<file path="src/rtl/instruction_fetch_unit.sv">
// Instruction fetch unit: streams a program of consecutive instruction words
// from the instruction SRAM into a small prefetch FIFO and hands them to the
// instruction scheduler under valid/ready flow control.
//
// Ports:
//   i_clk, i_rst          clock, synchronous active-high reset
//   i_start, i_abort      program-start pulse, synchronous flush/cancel
//   i_base_addr           first instruction word address (sampled on start)
//   i_inst_count          program length in instructions (sampled on start)
//   o_mem_rd_en           SRAM read strobe
//   o_mem_addr            SRAM word address
//   i_mem_rd_data         SRAM read data, valid one cycle after o_mem_rd_en
//   o_inst_valid          instruction available to the scheduler
//   o_inst_out            instruction word (FIFO head)
//   i_inst_ready          scheduler can accept
//   o_busy                high outside IDLE
//   o_done                one-cycle pulse after the last hand-over
//   o_delivered_count     instructions handed over in the current/last program

package instruction_fetch_unit_pkg;
    typedef struct packed {
        logic [7:0]  opcode;
        logic [7:0]  dst;
        logic [15:0] imm;
    } instruction_t;
endpackage

module instruction_fetch_unit
    import instruction_fetch_unit_pkg::*;
#(
    parameter int unsigned ADDR_WIDTH = 16,
    parameter int unsigned PF_DEPTH   = 4,
    parameter int unsigned CNT_WIDTH  = 16
) (
    input  logic                  i_clk,
    input  logic                  i_rst,
    input  logic                  i_start,
    input  logic                  i_abort,
    input  logic [ADDR_WIDTH-1:0] i_base_addr,
    input  logic [CNT_WIDTH-1:0]  i_inst_count,
    output logic                  o_mem_rd_en,
    output logic [ADDR_WIDTH-1:0] o_mem_addr,
    input  instruction_t          i_mem_rd_data,
    output logic                  o_inst_valid,
    output instruction_t          o_inst_out,
    input  logic                  i_inst_ready,
    output logic                  o_busy,
    output logic                  o_done,
    output logic [CNT_WIDTH-1:0]  o_delivered_count
);

    localparam int unsigned PTR_W = $clog2(PF_DEPTH);
    localparam int unsigned OCC_W = PTR_W + 1;

    typedef enum logic [1:0] {
        ST_IDLE  = 2'd0,
        ST_FETCH = 2'd1,
        ST_DRAIN = 2'd2
    } state_t;

    state_t                r_state;
    logic [ADDR_WIDTH-1:0] r_base;
    logic [CNT_WIDTH-1:0]  r_count;
    logic [CNT_WIDTH-1:0]  r_issued;
    logic [CNT_WIDTH-1:0]  r_delivered;
    logic                  r_done;
    logic                  r_busy;
    logic                  r_mem_rd_en;
    logic [ADDR_WIDTH-1:0] r_mem_addr;
    logic                  r_inflight;
    logic                  r_valid;
    instruction_t          r_fifo [PF_DEPTH];
    logic [PTR_W-1:0]      r_wr_ptr;
    logic [PTR_W-1:0]      r_rd_ptr;
    logic [OCC_W-1:0]      r_occ;

    state_t                w_state_n;
    logic [ADDR_WIDTH-1:0] w_base_n;
    logic [CNT_WIDTH-1:0]  w_count_n;
    logic [CNT_WIDTH-1:0]  w_issued_n;
    logic [CNT_WIDTH-1:0]  w_delivered_n;
    logic                  w_done_n;
    logic                  w_inflight_n;
    logic [OCC_W-1:0]      w_occ_n;
    logic                  w_flush;
    logic                  w_rd_en_n;
    logic [ADDR_WIDTH-1:0] w_addr_n;
    logic                  w_push;
    logic                  w_pop;

    // Data for a read issued last cycle lands this cycle; abort discards it.
    assign w_push = r_inflight && !i_abort;
    assign w_pop  = r_valid && i_inst_ready && !i_abort;

    // Next-state and next-register computation.
    always_comb begin
        w_state_n     = r_state;
        w_base_n      = r_base;
        w_count_n     = r_count;
        w_issued_n    = r_issued + CNT_WIDTH'(r_mem_rd_en);
        w_delivered_n = r_delivered + CNT_WIDTH'(w_pop);
        w_done_n      = 1'b0;
        w_inflight_n  = r_mem_rd_en;
        w_occ_n       = r_occ + OCC_W'(w_push) - OCC_W'(w_pop);
        w_flush       = 1'b0;

        if (i_abort) begin
            w_state_n     = ST_IDLE;
            w_flush       = 1'b1;
            w_inflight_n  = 1'b0;
            w_occ_n       = '0;
            w_delivered_n = r_delivered;
        end else begin
            case (r_state)
                ST_IDLE: begin
                    if (i_start) begin
                        w_base_n      = i_base_addr;
                        w_count_n     = i_inst_count;
                        w_issued_n    = '0;
                        w_delivered_n = '0;
                        if (i_inst_count == '0) begin
                            w_done_n = 1'b1;
                        end else begin
                            w_state_n = ST_FETCH;
                        end
                    end
                end
                ST_FETCH: begin
                    if (r_mem_rd_en && (w_issued_n == r_count)) begin
                        w_state_n = ST_DRAIN;
                    end
                end
                ST_DRAIN: begin
                    if (!w_inflight_n && (w_occ_n == '0)) begin
                        w_state_n = ST_IDLE;
                        w_done_n  = 1'b1;
                    end
                end
                default: w_state_n = ST_IDLE;
            endcase
        end

        // Credit rule: FIFO entries plus the read in flight never exceed depth.
        w_rd_en_n = (w_state_n == ST_FETCH) && (w_issued_n < w_count_n) &&
                    ((w_occ_n + OCC_W'(w_inflight_n)) < OCC_W'(PF_DEPTH));
        w_addr_n  = ADDR_WIDTH'(w_base_n + ADDR_WIDTH'(w_issued_n));
    end

    // Control and status registers.
    always_ff @(posedge i_clk) begin
        if (i_rst) begin
            r_state     <= ST_IDLE;
            r_base      <= '0;
            r_count     <= '0;
            r_issued    <= '0;
            r_delivered <= '0;
            r_done      <= 1'b0;
            r_busy      <= 1'b0;
            r_mem_rd_en <= 1'b0;
            r_mem_addr  <= '0;
            r_inflight  <= 1'b0;
            r_valid     <= 1'b0;
            r_wr_ptr    <= '0;
            r_rd_ptr    <= '0;
            r_occ       <= '0;
        end else begin
            r_state     <= w_state_n;
            r_base      <= w_base_n;
            r_count     <= w_count_n;
            r_issued    <= w_issued_n;
            r_delivered <= w_delivered_n;
            r_done      <= w_done_n;
            r_busy      <= (w_state_n != ST_IDLE);
            r_mem_rd_en <= w_rd_en_n;
            if (w_rd_en_n) begin
                r_mem_addr <= w_addr_n;
            end
            r_inflight  <= w_inflight_n;
            r_valid     <= (w_occ_n != '0);
            r_occ       <= w_occ_n;
            if (w_flush) begin
                r_wr_ptr <= '0;
                r_rd_ptr <= '0;
            end else begin
                if (w_push) r_wr_ptr <= r_wr_ptr + PTR_W'(1);
                if (w_pop)  r_rd_ptr <= r_rd_ptr + PTR_W'(1);
            end
        end
    end

    // FIFO storage; contents are don't-care while the occupancy is zero.
    always_ff @(posedge i_clk) begin
        if (w_push) begin
            r_fifo[r_wr_ptr] <= i_mem_rd_data;
        end
    end

    assign o_mem_rd_en       = r_mem_rd_en;
    assign o_mem_addr        = r_mem_addr;
    assign o_inst_valid      = r_valid;
    assign o_inst_out        = r_fifo[r_rd_ptr];
    assign o_busy            = r_busy;
    assign o_done            = r_done;
    assign o_delivered_count = r_delivered;

endmodule

</file>
<file path="config.mk">
export PLATFORM = ihp-sg13g2
export DESIGN_NAME = instruction_fetch_unit
export DESIGN_NICKNAME = d
export VERILOG_FILES = /design/src/rtl/instruction_fetch_unit.sv
export SDC_FILE = /design/constraint.sdc
export NUM_CORES = 1
export LEC_CHECK = 0
export BUFFER_PORTS_ARGS = -buffer_cell sg13g2_buf_2
export CAP_MARGIN = 15
export CORE_ASPECT_RATIO = 1.25
export CORE_MARGIN = 30
export CORE_UTILIZATION = 60
export CTS_BUF_LIST = sg13g2_buf_4 sg13g2_buf_8
export DETAILED_ROUTE_END_ITERATION = 8
export PLACE_DENSITY = 0.83
export SKIP_LAST_GASP = 1
export SLEW_MARGIN = 20
export SYNTH_ARGS = -nofsm -noshare
export SYNTH_HDL_FRONTEND = slang
export SYNTH_SLANG_ARGS = --single-unit
export TNS_END_PERCENT = 10
</file>
<file path="constraint.sdc">
create_clock -name i_clk -period 2.55 [get_ports i_clk]
set_clock_uncertainty 0.15 [all_clocks]
set_input_delay 0 -clock i_clk [delete_from_list [all_inputs] [get_ports i_clk]]
set_output_delay 0 -clock i_clk [all_outputs]
set_load 0.03 [all_outputs]
</file>
# ---- Yosys cells after proc, flatten, opt, wreduce, memory -nomap -nowiden
# Memory sizes are Yosys's and may differ from the RTL's. A register that Yosys moved wholly into a read port is not among the register bits.
# Index checks and enable logic that the tools add are counted.
dict set report classes {
  n_mux 28
  n_reduce_logical 16
  n_shift 0
  bitwise 0
  n_eq_ne 4
  div 0
  add_sub_neg 8
  order_cmp 2
  mul 0
}
# operator n
set ops {}
lappend ops {{2-to-1 mux 16 bit} 11}
lappend ops {{adder 16 x 1 -> 16 bit} 2}
lappend ops {{adder 16 bit} 1}
lappend ops {{equality test 16 bit} 1}
lappend ops {{zero test 16 bit} 1}
lappend ops {{< comparator 16 bit} 1}
lappend ops {{2-to-1 mux 2 bit} 7}
lappend ops {{logical AND 1 bit} 7}
lappend ops {{2-to-1 mux 1 bit} 7}
lappend ops {{adder 3 x 1 -> 3 bit} 2}
lappend ops {{case mux 2 bit (3 select lines)} 1}
lappend ops {{adder 2 x 1 -> 2 bit (second input constant)} 2}
lappend ops {{equality test 2 x 1 -> 1 bit (second input constant)} 2}
lappend ops {{OR reduction 2 bit} 2}
lappend ops {{zero test 3 bit} 1}
lappend ops {{< comparator 3 bit (second input constant)} 1}
lappend ops {{2-to-1 mux 3 bit} 1}
lappend ops {{nonzero test 3 bit} 1}
lappend ops {{subtractor 3 x 1 -> 3 bit} 1}
lappend ops {{equality test 2 bit (second input constant)} 1}
lappend ops {{zero test 1 bit} 2}
lappend ops {{zero test 2 bit} 1}
lappend ops {{case mux 1 bit (2 select lines)} 1}
lappend ops {{nonzero test 2 bit} 1}
dict set report totals {
  latch_bits 0
  out_inout_bits 68
  rom_bits 0
  in_bits 69
  word_cells 73
  regBits 94
  ram_bits 128
  memories 1
}
# name depth word_bits rd rd_clocked_by_memory_dff wr line
set mem_list {}
lappend mem_list {r_fifo 4 32 1 1 1 72} ;# instruction_t r_fifo [PF_DEPTH];

# ---- Logic depth before layout (Yosys ltp)
# Gate-level depths: netlist (run 1).
dict set report depth {
  depth_word 12
  ltp_mapped 17
  mapped_depth_nobuf 11
}

# ---- Worst setup path after synthesis (run 1)
# OpenSTA, ideal clock, no wires.
dict set report synth_timing {
  path_kind {register -> register}
  startpoint {register r_mem_rd_en (netlist: o_mem_rd_en)}
  endpoint {register r_mem_addr[14] (netlist: o_mem_addr[14])}
  required_ps 2281
  arrival_time_ps 2068
  setup_slack_ps 213
  period_less_slack_ps 2337
  path_buffers 4
  setup_time_ps 119
  path_stages_with_launch 16
  path_cell_list {dfrbpq_1 -> buf_16 -> and4_1 -> buf_4 -> buf_8 -> nand3_1 -> buf_4 -> a221oi_1 -> a22oi_1 -> and3_1 -> a221oi_1 -> o21ai_1 -> a221oi_1 -> a21o_1 -> nand3_1 -> a21o_1}
}
dict set report synth_between {
  elab_chain_len 9
  word_cells_on_any_way 20
  classes_between {add/sub: 3; order compare: 2; eq/ne: 2; mux: 8; reduce/logical: 5}
}
# element line
set synth_rtl {}
lappend synth_rtl {{from (decl)} 68} ;# logic r_mem_rd_en;
lappend synth_rtl {{from (signal assigned)} 174} ;# r_mem_rd_en <= w_rd_en_n;
lappend synth_rtl {{parallel branches: the longest is 9 deep, another holds adder 16 x 1 -> 16 bit} n/a}
lappend synth_rtl {{to (signal assigned)} 176} ;# r_mem_addr <= w_addr_n;
lappend synth_rtl {{to (decl)} 69} ;# logic [ADDR_WIDTH-1:0] r_mem_addr;
# Parallel ways; which one is timed is not known.
# A chain may end at the register's enable or synchronous reset.

# ---- Worst setup path after layout (run 1)
dict set report layout_timing {
  startpoint {register r_state[0]}
  endpoint {register r_mem_addr[15] (netlist: o_mem_addr[15])}
}
dict set report layout_between {
  elab_chain_len 7
  word_cells_on_any_way 20
  classes_between {add/sub: 1; order compare: 1; eq/ne: 3; mux: 12; reduce/logical: 3}
}
# element line
set layout_rtl {}
lappend layout_rtl {{from (decl)} 61} ;# state_t r_state;
lappend layout_rtl {{from (signal assigned)} 167} ;# r_state <= w_state_n;
lappend layout_rtl {{parallel branches: the longest is 7 deep, another holds < comparator 16 bit} n/a}
# Parallel ways; which one is timed is not known.

==> results by group, run 1 <==
Outcome
  – Result of the run: finished, final reports clean

Power
  – Leakage power of the design: around 750 nW
  – Combinational group share of total power: between 10 and 15%
  – Total power: between 0.007 and 0.008 W
  – Proportion of power drawn by flip-flops and latches: approximately 65%
  – Worst-case vdd ir drop: 0.00575 V
  – Internal cell power: 0.00634 W
  – Switching power: 0.00141 W
  – Fraction of power consumed by the clock network: between 20% and 30%
  – Switch share: a little under a fifth
  – Power density normalized to cell area: around 280 mW/mm2

STA
  – Final period util: between 90% and 100%
  – Max-slew violation count: 0
  – Number of hold violations in the final report: 0
  – Slew of the pin with the lowest slew margin: between 0.6 and 0.7 ns
  – Remaining max-slew budget at the tightest pin: between 70% and 80%
  – Max-fanout violation count: 0
  – Tmin final: 2.49 ns
  – Final Setup Violations: 0
  – Hold WS: roughly 0.054 ns
  – Setup repair after global routing missed its margin: yes
  – Fmax: around 0.40 GHz
  – Post-route setup slack: 0.0599 ns

Detailed routing
  – Metal2 wire length: ~28000 um
  – Via count: around 10000
  – Pre-antenna DRT Iters: 5
  – DRC violations left: 0
  – Vias per inst: 6.17
  – Metal4 layer wire length in the routed design: ~2800 um
  – Remaining antenna violation count: 0
  – Total wirelength of the detailed-routed design: ~49000 um
  – Post-DR wirelength/cell: 29.2 um
  – DRC marker count from the first detailed-route iteration: 799
  – Detail Route Metal3 WL: between 15000 and 20000 um

GRT
  – Total congestion overflow: 0
  – Pin count of the biggest net entering global routing: 9
  – Global-route usage over all layers: 9.90%
  – Number of antenna violations at the first check in global routing: 0
  – Vias in the first global route: around 10000
  – First-pass GRT wire length: roughly 74000 um

Floorplan
  – IO Pins: 137
  – Overall die area: between 0.06 and 0.07 mm2
  – Area of the core region: roughly 0.036 mm2
  – Tapcell Cnt: 0
  – DIE WIDTH: ~230 um
  – Cell row count: 56
  – Initial Utilization: between 60% and 70%
  – Vert. Die Dim: 275 um

Place
  – Post-detail-place hpwl: about 36000 um
  – Weighted congestion at the end of routability-driven global placement: approximately 0.53
  – Worst Setup Slack post-DPL: -0.0322 ns
  – Number of placed cells counting well taps: 1567
  – I/O Buffers: between 100 and 150

Final layout
  – Number of filler instances in the final layout: between 1000 and 1500
  – Area added between synthesis and finish: 22.6%
  – Layout cell share with drive strength beyond 1: approximately an eighth
  – Number of antenna repair diodes: 0
  – Post-route non-filler standard cell count: approximately 1700
  – Net count, final: between 1500 and 2000
  – Final core utilization: 75.0%

Logic synthesis
  – Cell type with the largest total area after synthesis: sg13g2_dfrbpq_1
  – Post-synthesis register bit count: about 220
  – Leading cell types by total area after synthesis: sg13g2_dfrbpq_1, sg13g2_mux2_1, sg13g2_mux4_1
  – Post-synthesis instance total: roughly 1200
  – Sequential share of the synthesized area: 49.3%
  – Summed instance area of the synthesized netlist: ~0.022 mm2
  – Area share of the leading cell type in the synthesized netlist: about half
  – Mean Syn Cell Area: roughly 19 um2
  – Distinct cell type count of the synthesized netlist: 36
  – Yosys warning total: 1

Critical path
  – Crit Path Max Fanout: 7
  – WS Path Type: flop to flop
  – RR Startpoint: r_state[0]$_SDFF_PP0_
  – Cell depth of the worst flop-to-flop path: 12
  – Required @ worst endpoint: between 2 and 3 ns
  – Source of the critical timing path: r_state[0]$_SDFF_PP0_
  – Sort of element at the start of the critical path: flop
  – Arr. time, crit path: between 2 and 2.5 ns
  – Setup crit end kind: flop
  – Setup slack of the worst register-to-register path: approximately 0.060 ns
  – R2r endpoint: o_mem_addr[15]$_SDFFE_PP0P_
  – Endpoint of the worst setup timing path: o_mem_addr[15]$_SDFFE_PP0P_

CTS
  – Worst-case clock buffer depth: 3
  – CTS tree: built
  – CTS H-tree depth: 2
  – Number of buffers inserted during clock tree synthesis: 33
  – Clock latency at the later pin of the worst-skew pair: 0.27 ns
  – Clk Tree Root Cell: sg13g2_buf_8
  – Clock slew at reported path FFs: ~0.040 ns
  – Num Clock Sinks: 224

Hold path
  – Launch point of the worst hold path: i_abort
  – Tightest Hold Check Type: input port to flop

Job
  – Max-cap check violation count: 0
[cell usage in the layout (no fill, tap or decap), drive strengths merged, types with 18 or more instances in the layout]
master and count:
mux4 32, nor2 93, dfrbpq 224, nand2b 18, xnor2 44, tiehi 224
inv 35, xor2 29, nand3 27, dlygate4sd3 69, buf 314, o21ai 72
nand2 108, and2 18, nor3 40, a21oi 71, mux2 138, a221oi 19
[worst min-delay path by stage]
stage	cells past startpoint	slack [ns]	end
after floorplan	2	-0.04	r_count[0]$_SDFF_PP0_
after global placement	3	0.03	r_count[14]$_SDFF_PP0_
after detailed placement	3	0.03	r_count[9]$_SDFF_PP0_
after CTS	5	0.04	o_inst_valid$_SDFF_PP0_
after global routing	5	0.06	o_inst_valid$_SDFF_PP0_
final	5	0.05	r_occ[2]$_SDFF_PP0_
[Yosys cell counts, drive strengths merged]
master and instances:
dfrbpq 224, mux2 138, nand2 108, buf 98
nor2 93, o21ai 72, a21oi 71, xnor2 44
nor3 40, inv 35, mux4 32, xor2 29
nand3 27, a221oi 19, and2 18, nand2b 18
nand4 17, nor2b 16, or2 16, nor4 15
a21o 11, a22oi 9, and4 9, and3 7
nand3b 6, or3 5, or4 4, tiehi 1
[per-layer routing]
metal	track usage, %	share of wire (%)	vias up
Metal5	0	0.079	-
Metal4	0.338	5.7	5
Metal3	13.0	37	428
Metal2	27.9	57	4850
Metal1	-	-	5150
[area by class of cell]
| class | instances | area, um2 | area share, % |
|---|---|---|---|
| clock buffers | 33 | 778 | 2.85 |
| inverters | 35 | 191 | 0.699 |
| multi-input cells | 824 | 10200 | 37.2 |
| flip-flops and latches | 224 | 11000 | 40.2 |
| tie cells | 224 | 1630 | 5.96 |
| repair buffers | 350 | 3550 | 13.0 |
[cells by family (layout without fill, tap and decap cells)]
logic type             after synthesis  after routing  synth area share, %
AND/OR/NAND/NOR                    399            399                 15.9
flip-flops                         224            224                 49.3
other                                1            224               0.0326
AO/OA/AOI/OAI                      182            182                 8.14
buffers and inverters              133            418                 5.12
XOR/XNOR                            73             73                 4.76
multiplexers                       170            170                 16.7
[registers in the layout, summed over array words and instances (netlist names), named ones only]
name,flops
r_fifo,128
o_delivered_count,16
o_mem_addr,16
r_base,16
r_count,16
r_issued,16
r_occ,3
r_rd_ptr,2
r_state,2
r_wr_ptr,2
o_busy,1
o_done,1
o_inst_valid,1
o_mem_rd_en,1
r_inflight,1
[critical path: stages, from the launching register on]
cell	delay [ns]
sg13g2_dfrbpq_1	0.24
sg13g2_nand2b_2	0.18
sg13g2_nor2_2	0.17
sg13g2_buf_1	0.21
sg13g2_nor2_1	0.08
sg13g2_a221oi_1	0.35
sg13g2_nor3_1	0.17
sg13g2_o21ai_1	0.14
sg13g2_nand3_1	0.18
sg13g2_a221oi_1	0.17
sg13g2_o21ai_1	0.12
sg13g2_mux2_1	0.15
sg13g2_o21ai_1	0.05
[stage by stage]
stage          TNS (ns)  instance area [um2]
2_1_floorplan         0                23900
3_3_place_gp          0                25100
3_5_place_dp    -0.0704                25100
4_1_cts               0                27100
5_1_grt          -0.183                27300
6_report              0                27300
[power by group through the flow]
| stage | Combinational (W) | Sequential [W] | Clock (W) |
|---|---|---|---|
| final | 0.000870 | 0.00506 | 0.00182 |
| after global routing | 0.000938 | 0.00507 | 0.00194 |
| after CTS | 0.000842 | 0.00505 | 0.00180 |
| after detailed placement | 0.000770 | 0.00510 | 0 |
| after global placement | 0.000759 | 0.00509 | 0 |
| after floorplan | 0.000508 | 0.00508 | 0 |
[what timing repair did]
item	CTS	global route
hold endpoints to repair	181	0
hold buffers	69	0
gates resized for setup	0	12
pin swaps	1	16
endpoints found under the setup margin	7	17
setup buffers	2	19
No activity file was read; power rests on OpenSTA's default activity.
==> inputs of run 2 (changes only) <==
- ABC_AREA: unset -> 1
- CORE_UTILIZATION: 60 -> 59
==> results by group, run 2 <==
STA
  – Final period util: 102% (+4.6 points)
  – Slew of the pin with the lowest slew margin: 0.373 ns (-0.324 ns)
  – Final Setup Violations: 14 (+14)
  – Hold WS: 0.0302 ns (-0.0241 ns)
  – Remaining max-slew budget at the tightest pin: 85.1% (+13 points)
  – Tmin final: 2.61 ns (+0.117 ns)
  – Setup repair after global routing missed its margin: yes
  – Post-route setup slack: -0.0575 ns (-0.117 ns)
  – Setup tns final: -0.427 ns (-0.427 ns)
  – Number of hold violations in the final report: 0 (unchanged)
  – Max-slew violation count: 0 (unchanged)
  – Fmax: 0.384 GHz (-4.5%)
  – Max-fanout violation count: 0 (unchanged)

GRT
  – Number of antenna violations at the first check in global routing: 0 (unchanged)
  – First-pass GRT wire length: 65700 um (-12%)
  – Total congestion overflow: 0 (unchanged)
  – Pin count of the biggest net entering global routing: 9 (unchanged)
  – Vias in the first global route: 9871 (-2.8%)
  – Global-route usage over all layers: 9.07% (-0.84 points)

Floorplan
  – Vert. Die Dim: 267 um (-3.1%)
  – Initial Utilization: 59.9% (-1.3 points)
  – Cell row count: 54 (-3.6%)
  – DIE WIDTH: 225 um (-2.9%)
  – IO Pins: 137 (unchanged)
  – Area of the core region: 0.0337 mm2 (-7.3%)
  – Overall die area: 0.0601 mm2 (-5.9%)
  – Tapcell Cnt: 0 (unchanged)

CTS
  – Number of buffers inserted during clock tree synthesis: 33 (unchanged)
  – Clk Tree Root Cell: sg13g2_buf_8
  – CTS H-tree depth: 2 (unchanged)
  – Clock latency at the later pin of the worst-skew pair: 0.27 ns (about the same)
  – Clock slew at reported path FFs: 0.03 ns (about the same)
  – Num Clock Sinks: 224 (unchanged)
  – CTS tree: built
  – Worst-case clock buffer depth: 3 (unchanged)

Logic synthesis
  – Leading cell type by number of instances after synthesis: sg13g2_nand2_1
  – Distinct cell type count of the synthesized netlist: 32 (-11%)
  – Area share of the leading cell type in the synthesized netlist: 54.4% (+5.0 points)
  – Sequential share of the synthesized area: 54.4% (+5.0 points)
  – Summed instance area of the synthesized netlist: 0.0202 mm2 (-9.3%)
  – Leading cell types by total area after synthesis: sg13g2_dfrbpq_1, sg13g2_nand2_1, sg13g2_o21ai_1
  – Most frequent cells after synthesis: sg13g2_nand2_1, sg13g2_dfrbpq_1, sg13g2_o21ai_1
  – Yosys warning total: 1 (unchanged)
  – Post-synthesis instance total: 1339 (+13%)
  – Cell type with the largest total area after synthesis: sg13g2_dfrbpq_1
  – Mean Syn Cell Area: 15.1 um2 (-20%)
  – Top_reg_cell synth: sg13g2_dfrbpq_1
  – Post-synthesis register bit count: 224 (unchanged)

Final layout
  – Number of filler instances in the final layout: 1472 (-0.74%)
  – Final core utilization: 76.1% (+1.1 points)
  – Area added between synthesis and finish: 27.1%
  – Number of flip-flops in the largest register: 128 (unchanged)
  – Net count, final: 1945 (+10%)
  – Number of antenna repair diodes: 0 (unchanged)
  – Most frequent cells in the layout: sg13g2_nand2_1, sg13g2_tiehi, sg13g2_dfrbpq_1
  – Register bank with the most flops: r_fifo
  – Most common library cell in the layout ignoring fill and taps: sg13g2_nand2_1
  – Layout cell share with drive strength beyond 1: 13.4% (+0.90 points)

Detailed routing
  – Total wirelength of the detailed-routed design: 42400 um (-14%)
  – DRC marker count from the first detailed-route iteration: 604 (-24%)
  – Remaining antenna violation count: 0 (unchanged)
  – Via count: 10200 (-2.5%)
  – Pre-antenna DRT Iters: 5 (unchanged)
  – Vias per inst: 5.43 (-12%)
  – Post-DR wirelength/cell: 22.6 um (-23%)
  – DRC violations left: 0 (unchanged)

Job
  – Max-cap check violation count: 0 (unchanged)

Critical path
  – Sort of element at the start of the critical path: flop
  – Largest delay share family, worst path: simple AND/OR/NAND/NOR gates
  – Required @ worst endpoint: 2.55 ns (about the same)
  – CP most frequent cell: sg13g2_nand2_1
  – Buf+Inv Stages, Crit Path: 4 (+3)
  – WS Path Type: flop to flop
  – Cell with the largest stage delay on the worst path: sg13g2_nand3b_1
  – Arr. time, crit path: 2.61 ns (+0.13 ns)
  – Crit Path Max Fanout: 4 (-3)
  – Setup crit end kind: flop
  – Longest individual stage delay on the worst path: 0.21 ns (-0.14 ns)
  – Cell-by-cell listing of the critical path: nand2_2 > nor2_2 > nand4_1 > nand3b_1 > nor2_2 > nand3_1 > nand2b_2 > buf_1 > buf_1 > xor2_1 > nor2_1 > inv_1 > nand2_1 > o21ai_1 > inv_1 > nand3_1 > nand2_1 > nand3_1 > nand2_1 > nand2_1 > nand2_1 > nor2b_1 > nor2b_1

Outcome
  – Result of the run: complete, but fails checks
  – Violated checks: negative setup slack

Place
  – Weighted congestion at the end of routability-driven global placement: 0.534 (+0.41%)
  – I/O Buffers: 136 (unchanged)
  – Post-detail-place hpwl: 31900 um (-12%)

Power
  – Power density normalized to cell area: 298 mW/mm2 (+4.9%)
  – Worst-case vdd ir drop: 0.00359 V (-37%)
  – Leakage power of the design: 658 nW (-12%)

Hold path
  – Tightest Hold Check Type: input port to flop
run 2: cell count changes after synthesis, moves of 14 or more:
cell             change
sg13g2_o21ai_1      +93
sg13g2_mux4_1       -32
sg13g2_a21oi_1      +19
sg13g2_xnor2_1      -26
sg13g2_a22oi_1      +32
sg13g2_mux2_1      -138
sg13g2_inv_1        +86
sg13g2_buf_2        -16
sg13g2_nand2_2      +14
sg13g2_nand2_1     +212
sg13g2_nor3_1       -15
sg13g2_a221oi_1     -19
sg13g2_nor2_1       +31
run 2: power by group:
part           switching (W)  internal, W
Sequential         0.0000565      0.00499
Combinational       0.000497     0.000321
Clock               0.000828     0.000954
run 2: worst paths after layout:
check,startpoint,end,slack (ns),depth (start not counted)
worst min register to register,r_fifo[2][2]$_DFFE_PP_,r_fifo[2][2]$_DFFE_PP_,0.14,2
worst max register to register,r_issued[0]$_SDFF_PP0_,o_mem_addr[15]$_SDFFE_PP0P_,-0.06,23
worst min-delay path,i_base_addr[15],o_mem_addr[15]$_SDFFE_PP0P_,0.03,6
worst max-delay path,r_issued[0]$_SDFF_PP0_,o_mem_addr[15]$_SDFFE_PP0P_,-0.06,23
run 2: repair_timing:
action | in CTS | in global routing
pin swaps | 9 | 20
setup buffers | 18 | 18
resized for setup | 16 | 24
hold buffers | 69 | 0
endpoints found under the setup margin | 16 | 22
endpoints found under the hold margin | 180 | 0
run 2: per-layer routing:
metal   track usage [%]  share of wire, %  wire length (um)
Metal2             24.2                56             23800
Metal3             12.8                39             16500
Metal4            0.522               5.0              2110
Metal5                0             0.085                36
run 2: stage by stage:
step / setup WS [ns] / area (um2) / instances / power (W)
global route: -0.233 / 25600 / 1874 / 0.00787
detailed placement: -0.120 / 23300 / 1736 / 0.00581
finish: -0.0575 / 25600 / 1874 / 0.00764
CTS: 0.00226 / 25400 / 1856 / 0.00765
floorplan: 0.0338 / 21800 / 1562 / 0.00555
global placement: -0.0210 / 23300 / 1736 / 0.00580
run 2: tightest hold or removal path: cells and delay by family:
family                 cells  cell delay, ns
AND/OR/NAND/NOR            3            0.16
buffers and inverters      1            0.05
XOR/XNOR                   1            0.10
AO/OA/AOI/OAI              1            0.10
run 2: area by class of cell:
cell class | count | area [um2] | area share (%)
sequential | 224 | 11000 | 42.8
multi-input combinational | 921 | 8050 | 31.4
timing repair buffer | 349 | 3540 | 13.8
tie | 224 | 1630 | 6.34
clock buffer | 33 | 778 | 3.04
inverter | 123 | 677 | 2.64
run 2: cell families after synthesis:
logic type	Yosys count	synth area share (%)
flip-flops	224	54.4
XOR/XNOR	34	2.45
buffers and inverters	193	6.10
other	1	0.0360
AND/OR/NAND/NOR	577	22.4
AO/OA/AOI/OAI	310	14.6
==> inputs of run 3 (changes only) <==
- GPL_TIMING_DRIVEN: unset -> 0
- SLEW_MARGIN: 20 -> unset
==> results by group, run 3 (synthesis results as in run 2) <==
Detailed routing
  – Vias per inst: 5.77 (+6.2%)
  – Post-DR wirelength/cell: 26.0 um (+15%)
  – Pre-antenna DRT Iters: 5 (unchanged)
  – Remaining antenna violation count: 0 (unchanged)
  – DRC violations left: 0 (unchanged)
  – DRC marker count from the first detailed-route iteration: 910 (+51%)
  – Total wirelength of the detailed-routed design: 51000 um (+20%)
  – Via count: 11300 (+11%)

Critical path
  – Cell with the largest stage delay on the worst path: sg13g2_dfrbpq_2
  – Arr. time, crit path: 2.80 ns (+0.19 ns)
  – Cell depth of the worst flop-to-flop path: 23 (unchanged)
  – Setup slack of the worst register-to-register path: -0.26 ns (-0.21 ns)
  – Buf+Inv Stages, Crit Path: 7 (+3)
  – Largest delay share family, worst path: simple AND/OR/NAND/NOR gates
  – Crit Path Max Fanout: 4 (unchanged)
  – Longest individual stage delay on the worst path: 0.21 ns (about the same)
  – RR Startpoint: o_mem_rd_en$_SDFF_PP0_
  – R2r endpoint: o_mem_addr[11]$_SDFFE_PP0P_
  – Cell-by-cell listing of the critical path: buf_8 > nand3_1 > buf_2 > xor2_1 > nor2_2 > buf_1 > nand2b_1 > nand3_1 > nand3_1 > nand3_1 > nand2_2 > nand3_1 > nand2_2 > nand3_1 > nand2_2 > nand3_1 > buf_1 > buf_1 > buf_1 > buf_1 > nor2b_2 > nand2_2 > a21oi_2
  – Sort of element at the start of the critical path: flop
  – CP most frequent cell: sg13g2_nand3_1
  – Setup crit end kind: flop
  – Required @ worst endpoint: 2.54 ns (about the same)
  – WS Path Type: flop to flop

CTS
  – Num Clock Sinks: 224 (unchanged)
  – Worst-case clock buffer depth: 3 (unchanged)
  – Clk Tree Root Cell: sg13g2_buf_8
  – Clock latency at the later pin of the worst-skew pair: 0.27 ns (about the same)
  – Clock slew at reported path FFs: 0.03 ns (about the same)
  – CTS H-tree depth: 2 (unchanged)
  – Number of buffers inserted during clock tree synthesis: 33 (unchanged)
  – CTS tree: built

Final layout
  – Final std cell area, no fill: 0.0266 mm2 (+3.7%)
  – Area of the multi-input gates: 0.00813 mm2 (+1.1%)
  – Layout cell share with drive strength beyond 1: 14.4% (+0.95 points)
  – Number of flip-flops in the largest register: 128 (unchanged)
  – Number of antenna repair diodes: 0 (unchanged)
  – Area added between synthesis and finish: 31.7%
  – Most frequent cells in the layout: sg13g2_nand2_1, sg13g2_tiehi, sg13g2_dfrbpq_1
  – Net count, final: 2030 (+4.4%)
  – Register bank with the most flops: r_fifo
  – Most common library cell in the layout ignoring fill and taps: sg13g2_nand2_1
  – Number of filler instances in the final layout: 1360 (-7.6%)
  – Area taken by flip-flops and latches: 0.0110 mm2 (about the same)

Hold path
  – Worst Hold Depth: 6 (unchanged)
  – Tightest Hold Check Type: input port to flop
  – Launch point of the worst hold path: i_abort
  – Hold Path End: r_fifo[0][31]$_DFFE_PP_

Power
  – Worst-case vdd ir drop: 0.00511 V (+42%)
  – Total power: 0.00771 W (+0.87%)
  – Leakage power of the design: 628 nW (-4.6%)
  – Power density normalized to cell area: 290 mW/mm2 (-2.7%)

Outcome
  – Violated checks: negative setup slack
  – Result of the run: complete, but fails checks

Floorplan
  – Vert. Die Dim: 267 um (unchanged)
  – Overall die area: 0.0601 mm2 (unchanged)
  – Tapcell Cnt: 0 (unchanged)
  – DIE WIDTH: 225 um (unchanged)
  – Initial Utilization: 59.9% (unchanged)
  – Area of the core region: 0.0337 mm2 (unchanged)
  – Cell row count: 54 (unchanged)
  – IO Pins: 137 (unchanged)

Place
  – I/O Buffers: 134 (-1.5%)
  – Post-detail-place hpwl: 36900 um (+16%)
  – Worst Setup Slack post-DPL: -1.04 ns (-0.921 ns)
  – Post-place instance area: 0.0235 mm2 (+0.91%)
  – Weighted congestion at the end of routability-driven global placement: 0.535 (+0.28%)

GRT
  – Vias in the first global route: 10700 (+7.9%)
  – First-pass GRT wire length: 75800 um (+15%)
  – Number of antenna violations at the first check in global routing: 0 (unchanged)
  – Total congestion overflow: 0 (unchanged)
  – Pin count of the biggest net entering global routing: 9 (unchanged)
  – Global-route usage over all layers: 10.8% (+1.8 points)

STA
  – Final period util: 110% (+8.1 points)
  – Final Setup Violations: 20 (+6)
  – Post-route setup slack: -0.264 ns (-0.206 ns)
  – Number of hold violations in the final report: 0 (unchanged)
  – Remaining max-slew budget at the tightest pin: 88.6% (+3.5 points)
  – Setup tns final: -3.76 ns (-3.34 ns)
  – Max-slew violation count: 0 (unchanged)
  – Hold WS: 0.0542 ns (+0.0240 ns)
  – Max-fanout violation count: 0 (unchanged)
  – Setup repair after global routing missed its margin: yes
  – Tmin final: 2.81 ns (+0.206 ns)
  – Slew of the pin with the lowest slew margin: 0.285 ns (-0.0883 ns)
  – Fmax: 0.355 GHz (-7.3%)

Job
  – Max-cap check violation count: 0 (unchanged)
run 3: cell types whose count changed in the layout (fill, tap and decap cells not counted), sizes merged:
cell / previous run / this run
buf: 313 / 388
dlygate4sd3: 69 / 79
run 3: area by class of cell:
type / instances / area share, %
inverters: 123 / 2.58
flip-flops and latches: 224 / 41.3
repair buffers: 364 / 14.3
multi-input cells: 921 / 30.6
clock buffers: 33 / 2.93
tie cells: 224 / 6.12
plain buffers: 70 / 2.14
run 3: tightest hold or removal path: cells and delay by family:
kind / cells / cell delay [ns]
buffers and inverters: 2 / 0.19
and+or+nand+nor: 3 / 0.17
AOI/OAI and AO/OA: 1 / 0.04
run 3: how the worst max path moves through the flow:
| stage | to | depth (start not counted) | slack, ns | from |
|---|---|---|---|---|
| finish | o_mem_addr[11]$_SDFFE_PP0P_ | 23 | -0.26 | o_mem_rd_en$_SDFF_PP0_ |
| global route | o_mem_addr[3]$_SDFFE_PP0P_ | 31 | -0.49 | o_mem_rd_en$_SDFF_PP0_ |
| detailed placement | o_mem_addr[10]$_SDFFE_PP0P_ | 23 | -1.04 | r_state[1]$_SDFF_PP0_ |
| CTS | o_mem_addr[0]$_SDFFE_PP0P_ | 25 | -0.09 | o_mem_rd_en$_SDFF_PP0_ |
| global placement | o_mem_addr[10]$_SDFFE_PP0P_ | 21 | -0.33 | o_mem_rd_en$_SDFF_PP0_ |
| floorplan | o_mem_addr[6]$_SDFFE_PP0P_ | 23 | 0.03 | o_mem_rd_en$_SDFF_PP0_ |
run 3: repair_timing:
action                                  in CTS  in global routing
hold buffers                                79                  0
pin swaps                                    9                 27
resized for setup                           61                 29
endpoints found under the setup margin      29                 23
setup buffers                               40                 44
endpoints found under the hold margin      174                  0
run 3: through the flow:
| step | std cells | utilization, % |
|---|---|---|
| finish | 1959 | 78.9 |
| detailed placement | 1765 | 69.8 |
| global route | 1959 | 78.9 |
| floorplan | 1562 | - |
| CTS | 1916 | 77.6 |
| global placement | 1696 | 68.3 |
run 3: per-layer routing:
metal   track usage [%]  vias to the layer above  wire (um)
Metal4             1.60                        9       5410
Metal2             29.7                     5104      27300
Metal5                0                        -         52
Metal3             13.8                      640      18200
Metal1                -                     5543          -
run 3: where the power goes:
part	internal (W)	total (W)	switching, W
combinational	0.000347	0.000871	0.000524
clock	0.000955	0.00180	0.000841
sequential	0.00499	0.00504	0.0000571
